## config.mk

```make
export PLATFORM = asap7
export DESIGN_NAME = decoder_rr_arbiter
export DESIGN_NICKNAME = d
export VERILOG_FILES = /design/src/rtl/decoder_rr_arbiter.sv
export SDC_FILE = /design/constraint.sdc
export NUM_CORES = 1
export LEC_CHECK = 0
export BUFFER_PORTS_ARGS = -buffer_cell BUFx3_ASAP7_75t_R
export CAP_MARGIN = 20
export CORE_UTILIZATION = 61
export CORNER = WC
export DETAILED_ROUTE_END_ITERATION = 16
export GPL_TIMING_DRIVEN = 0
export PLACE_DENSITY = 0.84
export SLEW_MARGIN = 20
export SYNTH_ARGS = -nofsm -noshare
export SYNTH_HDL_FRONTEND = slang
export SYNTH_SLANG_ARGS = --single-unit
export TNS_END_PERCENT = 10
```

## constraint.sdc

```tcl
# times in ps, capacitances in fF
create_clock -name clk -period 1401 [get_ports clk]
set_input_delay 70.05 -clock clk [delete_from_list [all_inputs] [get_ports clk]]
set_output_delay 70.05 -clock clk [all_outputs]
set_load 5 [all_outputs]
```

## src/rtl/decoder_rr_arbiter.sv

```systemverilog
// Round-robin arbiter for 16 requesters sharing one resource.
// Grants are issued one-hot through a 4-to-16 decoder. A fairness
// pointer (last_idx) rotates priority past the previous owner, and a
// hold timer bounds how long any owner may keep the resource.

// 4-to-16 one-hot decoder with enable; output is all zeros when disabled.
module decoder_4to16 (
    input  logic [3:0]  sel,
    input  logic        en,
    output logic [15:0] dec
);

    // Drive exactly one bit when enabled, none otherwise.
    always_comb begin
        dec = '0;
        if (en) begin
            dec[sel] = 1'b1;
        end
    end

endmodule

// state | meaning
// ------+---------------------------------------------------------------
// IDLE  | no owner; searches req upward from last_idx+1 when ena=1
// GRANT | grant_idx owns the resource until done, abandon or timer expiry
module decoder_rr_arbiter #(
    parameter int TIMEOUT = 64
) (
    input  logic        clk,
    input  logic        rst_n,
    input  logic        ena,
    input  logic [15:0] req,
    input  logic        done,
    output logic [15:0] grant,
    output logic [3:0]  grant_idx,
    output logic        grant_valid,
    output logic        timeout
);

    // A zero TIMEOUT still needs a legal one-bit timer; it is never compared.
    localparam int TW     = (TIMEOUT > 0) ? $clog2(TIMEOUT + 1) : 1;
    localparam int TC_INT = (TIMEOUT > 0) ? (TIMEOUT - 1) : 0;
    localparam logic [TW-1:0] TC = TW'(TC_INT);

    typedef enum logic {
        IDLE  = 1'b0,
        GRANT = 1'b1
    } state_t;

    state_t        state_q;
    state_t        state_d;
    logic [3:0]    grant_idx_q;
    logic [3:0]    last_idx_q;
    logic [TW-1:0] timer_q;
    logic          timeout_q;

    logic          pick_valid;
    logic [3:0]    pick_idx;
    logic [3:0]    cand;
    logic          rel_done;
    logic          rel_abandon;
    logic          rel_timer;
    logic          release_now;

    // Rotating priority search starting just above the previous owner.
    always_comb begin
        pick_valid = 1'b0;
        pick_idx   = 4'd0;
        cand       = 4'd0;
        for (int i = 0; i < 16; i++) begin
            cand = last_idx_q + 4'd1 + 4'(i);
            if (!pick_valid && req[cand]) begin
                pick_valid = 1'b1;
                pick_idx   = cand;
            end
        end
    end

    // Release causes in priority order: done beats abandon beats timer.
    always_comb begin
        rel_done    = done;
        rel_abandon = !done && !req[grant_idx_q];
        rel_timer   = !done && req[grant_idx_q] &&
                      (TIMEOUT != 0) && (timer_q == TC);
        release_now = rel_done || rel_abandon || rel_timer;
    end

    // State register.
    always_ff @(posedge clk or negedge rst_n) begin
        if (!rst_n) begin
            state_q <= IDLE;
        end else begin
            state_q <= state_d;
        end
    end

    // Next-state logic; IDLE always lasts at least one cycle after a release.
    always_comb begin
        state_d = state_q;
        case (state_q)
            IDLE:    if (ena && pick_valid) state_d = GRANT;
            GRANT:   if (release_now)       state_d = IDLE;
            default: state_d = IDLE;
        endcase
    end

    // Owner index, fairness pointer, hold timer and timeout pulse.
    always_ff @(posedge clk or negedge rst_n) begin
        if (!rst_n) begin
            grant_idx_q <= 4'd0;
            last_idx_q  <= 4'd15;
            timer_q     <= '0;
            timeout_q   <= 1'b0;
        end else begin
            timeout_q <= 1'b0;
            if (state_q == IDLE) begin
                if (ena && pick_valid) begin
                    grant_idx_q <= pick_idx;
                    timer_q     <= '0;
                end
            end else begin
                if (release_now) begin
                    last_idx_q <= grant_idx_q;
                    timeout_q  <= rel_timer;
                end else begin
                    timer_q <= timer_q + TW'(1);
                end
            end
        end
    end

    // Outputs come only from registered state.
    always_comb begin
        grant_valid = (state_q == GRANT);
        grant_idx   = grant_idx_q;
        timeout     = timeout_q;
    end

    decoder_4to16 u_dec (
        .sel (grant_idx_q),
        .en  (grant_valid),
        .dec (grant)
    );

endmodule

```

==> impl_metrics.yaml, run 1 <==
placed_design:
  io_buffer_count: 41
  dpl.hpwl_mm: 1.05
  place_congestion: 0.630
  placed_area_um2: 56.1
sta:
  final-setup-viol-count: 0
  fin_worst_skew_ps: 6.75
  hold_viol_final: 0
  worst_slew_pin_slew_ps: 117
  slew_viol_final: 0
  rsz0062_at_grt: "no"
  fmax_mhz: 1300
  maxSlewHeadroom: 0.634
  period_minus_slack_ps: 772
  period_share: 0.551
  setup_tns_ps: 0
route:
  dr_total_vias: 4683
  drc: 0
  wl_mm: 1.29
  avgRoutedWirePerCell_um: 2.26
  initialDrtViolationCount: 110
  viasPerCell: 8.23
  first_pass_iters: 4
  ant_nets: 0
cts:
  clk_pin_slew_ps: 50
  cts_sinks: 17
  cts_buffers: 3
  htreeDepth: 1
  clk-insertion-delay-late_ps: 69
  clk_path_buf_depth: 2
  cts_tree: "done"
  cts_root_buffer: "BUFx2"
  cts_setup_buffers: 0
worst_setup_path:
  crit_path_end_kind: "register"
  arrival_ps: 816
  cp_max_fo: 10
  startpoint_type: "register"
  crit_type: "reg -> reg"
  required_ps: 1445
run:
  drv_cap: 0
power_and_ir_drop:
  pwr-share-comb: 0.902
  intPower_uw: 144
  switching_share: 0.514
  clock_power_share: 0.026
  seqPwrFrac: 0.071
  p_sw_uw: 153
  p_leak_uw: 0.627
  ir_drop_mv: 1.37
  total_power_uw: 297
  power.density_mw_per_mm2: 5240
cells_and_area:
  diodes: 0
  final_area_um2: 56.6
  fin_util: 0.705
  drive_gt1_frac: 0.423
  nets: 524
  areaGrowthSynthToFinish_pct: 13.4
die:
  initial_core_util: 0.621
  coreArea_um2: 80.4
  row_count: 33
  dieHeight_um: 11.0
  die_x_um: 11.0
  dieArea_um2: 122
  boundaryPins: 42
global_routing:
  grt_first_pass_wirelength_mm: 2.00
  grt_overflow_total: 0
  track_usage: 0.125
  grt_pass1_vias: 4144
  grt_max_degree: 18
synth:
  ys.warnings.count: 1
  synth.distinct_cells: 43
  synth.cell_area_um2: 49.9
  ys_ff_latch: 17
  syn_avg_cell_area_um2: 0.113
  netlist_instances: 441
  yosysSeqAreaShare: 0.129
hold_path:
  hold_class: "in -> async"
run_status:
  status: "complete, no violations"
==> per-stage QoR <==
stage          hold WS (ps)  setup WS [ps]  std cells
3_5_place_dp           80.3            639        564
3_3_place_gp           79.9            649        564
2_1_floorplan          27.2            703        457
4_1_cts                18.6            634        569
5_1_grt                13.1            602        569
6_report               16.0            629        569
==> per-layer routing <==
metal	global-route usage	wire length, µm
M7	0	0
M2	0.287	416
M5	0.0246	33
M4	0.0214	174
M6	0	0
M3	0.268	662
==> power groups by stage <==
stage               logic [µW]  clock network (µW)  registers, µW
global route               278                8.24           21.4
finish                     268                7.83           21.1
detailed placement         265                   0           21.3
floorplan                  230                   0           20.4
global placement           261                   0           21.2
CTS                        265                7.76           21.1
==> worst paths after layout <==
path | startpoint | depth (start not counted) | to | slack [ps]
max | last_idx_q[1] | 12 | grant_idx[2] | 629
min | rst_n | 2 | grant_valid | 16
min in group clk | done | 4 | timeout | 67
max reg2reg | last_idx_q[1] | 12 | grant_idx[2] | 629
max in group asynchronous | rst_n | 2 | last_idx_q[1] | 1323
min reg2reg | timer_q[6] | 1 | timer_q[6] | 79
==> sequential cells by signal, summed over array words and instances (netlist names) <==
signal	count
grant_valid	1
last_idx_q	4
timer_q	7
timeout	1
grant_idx	4
==> cells in the mapped netlist, drive strengths merged <==
| cell type | n | area share |
|---|---|---|
| AOI22 | 5 | 0.015 |
| XOR2 | 1 | 0.0032 |
| OA21 | 25 | 0.051 |
| OA31 | 5 | 0.022 |
| NOR2 | 21 | 0.037 |
| AND2 | 33 | 0.058 |
| INV | 38 | 0.034 |
| OR5 | 2 | 0.0047 |
| AO211 | 4 | 0.019 |
| AO21 | 18 | 0.032 |
| DFFASRHQN | 17 | 0.13 |
| AND4 | 11 | 0.022 |
| XNOR2 | 12 | 0.039 |
| AO221 | 2 | 0.0058 |
| AOI221 | 4 | 0.016 |
| TIEHI | 1 | 0.00088 |
| AO31 | 1 | 0.0047 |
| AOI211 | 7 | 0.025 |
| OR3 | 29 | 0.051 |
| AO32 | 13 | 0.030 |
| OR2 | 10 | 0.018 |
| AOI21 | 10 | 0.023 |
| AO22 | 15 | 0.039 |
| OAI22 | 2 | 0.0058 |
| AO33 | 1 | 0.0029 |
| NAND2 | 36 | 0.064 |
| BUF | 30 | 0.053 |
| OR4 | 4 | 0.0082 |
| OAI21 | 14 | 0.033 |
| AO222 | 1 | 0.0035 |
| OA211 | 38 | 0.089 |
| AND3 | 24 | 0.043 |
| NOR3 | 4 | 0.013 |
| AND5 | 3 | 0.0070 |
==> kinds of logic after synthesis <==
| group | share of synthesized area |
|---|---|
| and+or+nand+nor | 0.325 |
| DFF | 0.129 |
| AOI/OAI and AO/OA | 0.416 |
| xor gates and xnor gates | 0.0418 |
| other | 0.000876 |
| buffers and inverters | 0.0867 |
==> layout make-up <==
class / instances / area (µm²)
repair buffers: 42 / 3.66
flip-flops and latches: 17 / 6.44
clock buffers: 4 / 0.423
well taps: 66 / 1.92
inverters: 38 / 1.68
plain buffers: 30 / 2.65
tie cells: 17 / 0.744
multi-input cells: 355 / 39.1
fillers: 483 / 23.7
==> cell usage in the layout, fill, tap and decap left out, types with 12 or more instances in the layout <==
| master | n |
|---|---|
| NOR2x1 | 21 |
| INVx1 | 37 |
| BUFx3 | 42 |
| AO21x1 | 17 |
| NAND2x1 | 35 |
| AO22x1 | 15 |
| BUFx2 | 28 |
| OA211x2 | 38 |
| DFFASRHQNx1 | 17 |
| AO32x1 | 13 |
| AND2x2 | 33 |
| TIEHIx1 | 17 |
| OAI21x1 | 14 |
| OA21x2 | 25 |
| AND3x1 | 22 |
| XNOR2x2 | 12 |
| OR3x1 | 28 |
==> critical path: stages, from the launching register on <==
cell	delay [ps]
DFFASRHQNx1	129
BUFx2	68
BUFx2	58
AOI211x1	63
NOR2x1	39
AO22x1	71
NOR3x1	31
AND4x1	64
BUFx6f	38
AND4x1	52
AO32x1	46
OA31x2	43
OA31x2	41
==> what timing repair did <==
| item | 4_1_cts | 5_1_grt |
|---|---|---|
| resized for setup | 0 | 0 |
| hold endpoints to repair | 13 | 0 |
| hold buffers | 1 | 0 |
(Power assumes the default switching activity.)
==> run 2, diff against run 1 <==
Settings changed: CORE_UTILIZATION 61 to 55, PLACE_DENSITY 0.84 to 0.8.
Clock period 1401 ps to 621 ps, I/O delays scaled along.
==> run 2 against run 1 <==
Effect of this change: the flow now finishes with violations (setup timing); clock skew shrank 0.18 ps; sequential share of layout area down 0.41 points; first-iteration DRC count up 21%; sequential cell count did not move; critical endpoint unchanged.
==> impl_metrics.yaml, run 2 (synthesis gave the netlist of run 1 again) <==
run_status:
  status: "complete, but fails checks"
  violations: "setup timing"
global_routing:
  track_usage: 0.112
  grt_overflow_total: 0
  grt_pass1_vias: 4147
  grt_first_pass_wirelength_mm: 1.99
  grt_max_degree: 18
cells_and_area:
  largest_reg_flops: 7
  areaGrowthSynthToFinish_pct: 17.7
  multi_input_area_um2: 39.4
  final_common_cell: "BUFx3"
  regMostFlops: "timer_q"
  regArea_um2: 6.44
  fillers: 480
  final_cell_mix: "BUFx3, BUFx2, OA211x2"
  fin_cells: 593
  diodes: 0
  drive_gt1_frac: 0.455
  nets: 546
worst_setup_path:
  critPathSlowestCell: "DFFASRHQNx1"
  startpoint_type: "register"
  cp_max_fo: 5
  crit_path_max_incr_delay_ps: 130
  crit_type: "reg -> reg"
  crit_path_end_kind: "register"
  required_ps: 662
  arrival_ps: 771
  r2r_setup_slack_ps: -109
  critPathMostFrequentCell: "OA31x2"
  reg2regPathDepth: 12
  path_cells: "BUFx3 > OR3x2 > AND3x4 > AO33x2 > AOI221x1 > AND3x1 > AND4x2 > BUFx6f > AND4x1 > AO32x1 > OA31x2 > OA31x2"
sta:
  maxSlewHeadroom: 0.619
  final-setup-viol-count: 12
  fmax_mhz: 1370
  fin_worst_skew_ps: 6.56
  worst_slack_ps: -109
  period_share: 1.18
  period_minus_slack_ps: 730
  setup_tns_ps: -1123
  slew_viol_final: 0
  hold_viol_final: 0
  rsz0062_at_grt: "yes"
  worst_slew_pin_slew_ps: 122
route:
  ant_nets: 0
  drc: 0
  viasPerCell: 8.00
  dr_total_vias: 4745
  initialDrtViolationCount: 133
  avgRoutedWirePerCell_um: 2.17
  wl_mm: 1.28
  first_pass_iters: 4
power_and_ir_drop:
  power.density_mw_per_mm2: 11800
  ir_drop_mv: 3.62
  total_power_uw: 691
  p_leak_uw: 0.665
cts:
  cts_tree: "done"
  clk_path_buf_depth: 2
  htreeDepth: 1
  cts_sinks: 17
  cts_buffers: 3
  clk_pin_slew_ps: 46
  clk-insertion-delay-late_ps: 66
  cts_root_buffer: "BUFx2"
die:
  row_count: 34
  coreArea_um2: 86.8
  dieArea_um2: 133
  dieHeight_um: 11.5
  die_x_um: 11.5
  initial_core_util: 0.576
  boundaryPins: 42
placed_design:
  place_congestion: 0.622
  io_buffer_count: 41
  dpl.hpwl_mm: 1.02
  placed_cells: 566
hold_path:
  hold_class: "in -> async"
run:
  drv_cap: 0
[run 2: per-layer routing]
metal	part of all wire	GRT usage	up-vias	wire length, µm
M2	0.34	0.265	2528	435
M7	0	0	-	0
M4	0.13	0.0164	35	161
M6	0	0	0	0
M1	-	-	1792	-
M3	0.51	0.237	390	652
M5	0.026	0.0229	0	33
[run 2: through the flow]
stage                     instance area (µm²)   util  setup slack [ps]  hold WS (ps)
after floorplan                          50.7      -             -67.7         -11.8
after detailed placement                 56.3  0.649              -144          42.3
after CTS                                57.8  0.666              -100          15.1
final                                    58.8  0.678              -109          14.3
after global routing                     58.8  0.678              -121          15.8
after global placement                   56.3  0.649              -131          41.8
[run 2: power breakdown]
part / internal (µW) / leakage, µW / switching (µW)
registers: 37.1 / 0.0393 / 10.5
logic: 298 / 0.622 / 332
clock network: 5.10 / 0.00377 / 7.64
total: 341 / 0.665 / 350
[run 2: timing repair]
action / in CTS / in global routing
pin swaps: 9 / 7
cloned: 1 / 0
hold buffers: 2 / 0
setup buffers: 9 / 11
hold endpoints to repair: 17 / 0
endpoints found under the setup margin: 12 / 12
resized for setup: 12 / 4
[run 2: final cells by class]
class                           count  area share
Timing Repair Buffer               64      0.0918
Sequential cell                    17       0.110
Inverter                           38      0.0288
Buffer                             30      0.0489
Tap cell                           68      0.0337
Tie cell                           17      0.0126
Multi-Input combinational cell    355       0.670
Clock buffer                        4     0.00496
[run 2: worst paths after layout]
check                         startpoint       endpoint
max                        last_idx_q[1]   grant_idx[2]
min                                rst_n     timer_q[1]
max reg2reg                last_idx_q[1]   grant_idx[2]
min reg2reg                   timer_q[6]     timer_q[6]
max in group asynchronous          rst_n  last_idx_q[1]
min in group clk                    done        timeout
[run 2: worst max-delay path, delay by kind of cell, from the launching register on]
| family | cells | cell delay [ps] |
|---|---|---|
| buffers and inverters | 2 | 81 |
| AO/OA/AOI/OAI | 5 | 224 |
| flip-flops | 1 | 130 |
| AND/OR/NAND/NOR | 5 | 269 |
==> run 3, diff against run 2 <==
Settings changed: REMOVE_ABC_BUFFERS set to 1.
==> run 3 against run 2 <==
Effect of this change: the flow still finishes with violations (setup timing); clock power grew 37%; cell count shrank 0.84%; global-route usage decreased by 0.30 points; sequential power up 23%; combinational power up 0.6%; clock skew rose by 1.2 ps; cell area rose by 1.2%; first-iteration DRC count rose by 7.5%; utilization rose by 0.81 points; wire length down 2.6%; largest cell class unchanged.
==> impl_metrics.yaml, run 3 (synthesis gave the netlist of run 1 again) <==
run_status:
  status: "complete, but fails checks"
  violations: "setup timing"
cells_and_area:
  largest_reg_flops: 7
  regMostFlops: "timer_q"
  areaGrowthSynthToFinish_pct: 19.1
  fin_cells: 588
  fin_util: 0.686
  final_cell_mix: "BUFx3, OA211x2, NAND2x1"
  nets: 541
  diodes: 0
  drive_gt1_frac: 0.463
  final_common_cell: "BUFx3"
sta:
  period_minus_slack_ps: 767
  worst_slew_pin_slew_ps: 220
  maxSlewHeadroom: 0.314
  period_share: 1.24
  final-setup-viol-count: 13
  slew_viol_final: 0
  hold_viol_final: 0
  fin_worst_skew_ps: 7.75
  worst_slack_ps: -146
  rsz0062_at_grt: "yes"
  fmax_mhz: 1300
  hold_ws_ps: 12.5
run:
  drv_cap: 0
worst_setup_path:
  crit_path_max_incr_delay_ps: 114
  r2r_end: "grant_idx[1]"
  required_ps: 669
  path_cells: "BUFx6f > BUFx12f > BUFx12f > BUFx12f > OR3x2 > AND3x4 > AO33x2 > AOI221x1 > AND3x1 > AND4x2 > BUFx6f > OA211x2 > AO221x1 > OA21x2 > OA31x2"
  critPathSlowestCell: "DFFASRHQNx1"
  reg2regPathDepth: 15
  cp_max_fo: 8
  r2r_setup_slack_ps: -146
  startpoint_type: "register"
  crit_path_end_kind: "register"
  critPathMostFrequentCell: "BUFx12f"
  r2r-start: "last_idx_q[0]"
  arrival_ps: 815
  crit_type: "reg -> reg"
power_and_ir_drop:
  ir_drop_mv: 3.26
  power.density_mw_per_mm2: 11900
  p_leak_uw: 0.689
  total_power_uw: 711
cts:
  cts_sinks: 17
  cts_root_buffer: "BUFx2"
  clk_pin_slew_ps: 51
  clk-insertion-delay-late_ps: 68
  clk_path_buf_depth: 2
  htreeDepth: 1
  cts_buffers: 3
  cts_tree: "done"
die:
  initial_core_util: 0.576
  row_count: 34
  dieArea_um2: 133
  boundaryPins: 42
  coreArea_um2: 86.8
  die_x_um: 11.5
  dieHeight_um: 11.5
route:
  first_pass_iters: 4
  wl_m2_um: 412
  drc: 0
  viasPerCell: 8.03
  initialDrtViolationCount: 143
  wl_m3_um: 660
  dr_total_vias: 4722
  avgRoutedWirePerCell_um: 2.13
  ant_nets: 0
  routed-wl-m4_um: 140
  wl_mm: 1.25
  topRoutingLayerUsed: "M5"
placed_design:
  io_buffer_count: 41
  dpl_worst_slack_ps: -326
  placed_cells: 548
  dpl.hpwl_um: 933
  place_congestion: 0.605
global_routing:
  grt_first_pass_wirelength_mm: 1.95
  grt_overflow_total: 0
  track_usage: 0.109
  grt_pass1_vias: 4129
  grt_max_degree: 23
hold_path:
  hold_class: "in -> async"
[run 3: metal layers]
metal,vias to the layer above,track usage
M1,1784,-
M2,2520,0.245
M6,0,0
M7,-,0
M4,42,0.0146
M3,376,0.240
M5,0,0.0250
[run 3: area by class of cell]
cell class / count / area, µm²
Timing Repair Buffer: 88 / 8.41
Clock buffer: 4 / 0.423
Multi-Input combinational cell: 356 / 39.7
Tie cell: 17 / 0.744
Tap cell: 68 / 1.98
Fill cell: 454 / 27.3
Inverter: 38 / 1.74
Sequential cell: 17 / 6.44
[run 3: timing repair]
item	CTS	global route
pin swaps	12	16
cloned	1	0
resized for setup	19	7
setup endpoints to repair	16	16
hold buffers	2	0
setup buffers	24	9
endpoints found under the hold margin	17	0
[run 3: critical path, delay by kind of cell (launching register included)]
family,cells,cell delay (ps)
AO/OA/AOI/OAI,6,246
AND/OR/NAND/NOR,4,230
buffers and inverters,5,152
flip-flops,1,114
[run 3: worst max path at each step]
stage,slack (ps),to,from,cells after the start
3_5_place_dp,-326,grant_idx[2],last_idx_q[0],14
2_1_floorplan,-365,grant_idx[2],last_idx_q[0],10
6_report,-146,grant_idx[1],last_idx_q[0],15
4_1_cts,-135,grant_idx[1],last_idx_q[0],15
5_1_grt,-158,grant_idx[2],last_idx_q[0],15
3_3_place_gp,-491,grant_idx[2],last_idx_q[0],10
[run 3: through the flow]
stage,cell area (µm²),TNS (ps)
floorplan,48.0,-4086
global route,59.5,-1736
CTS,58.5,-1520
detailed placement,54.9,-3725
global placement,53.6,-5686
finish,59.5,-1580
[run 3: where the power goes]
part	internal (µW)	total, µW	switching [µW]
clock	9.16	17.4	8.25
sequential	37.1	58.5	21.4
combinational	309	635	325
total	356	711	354
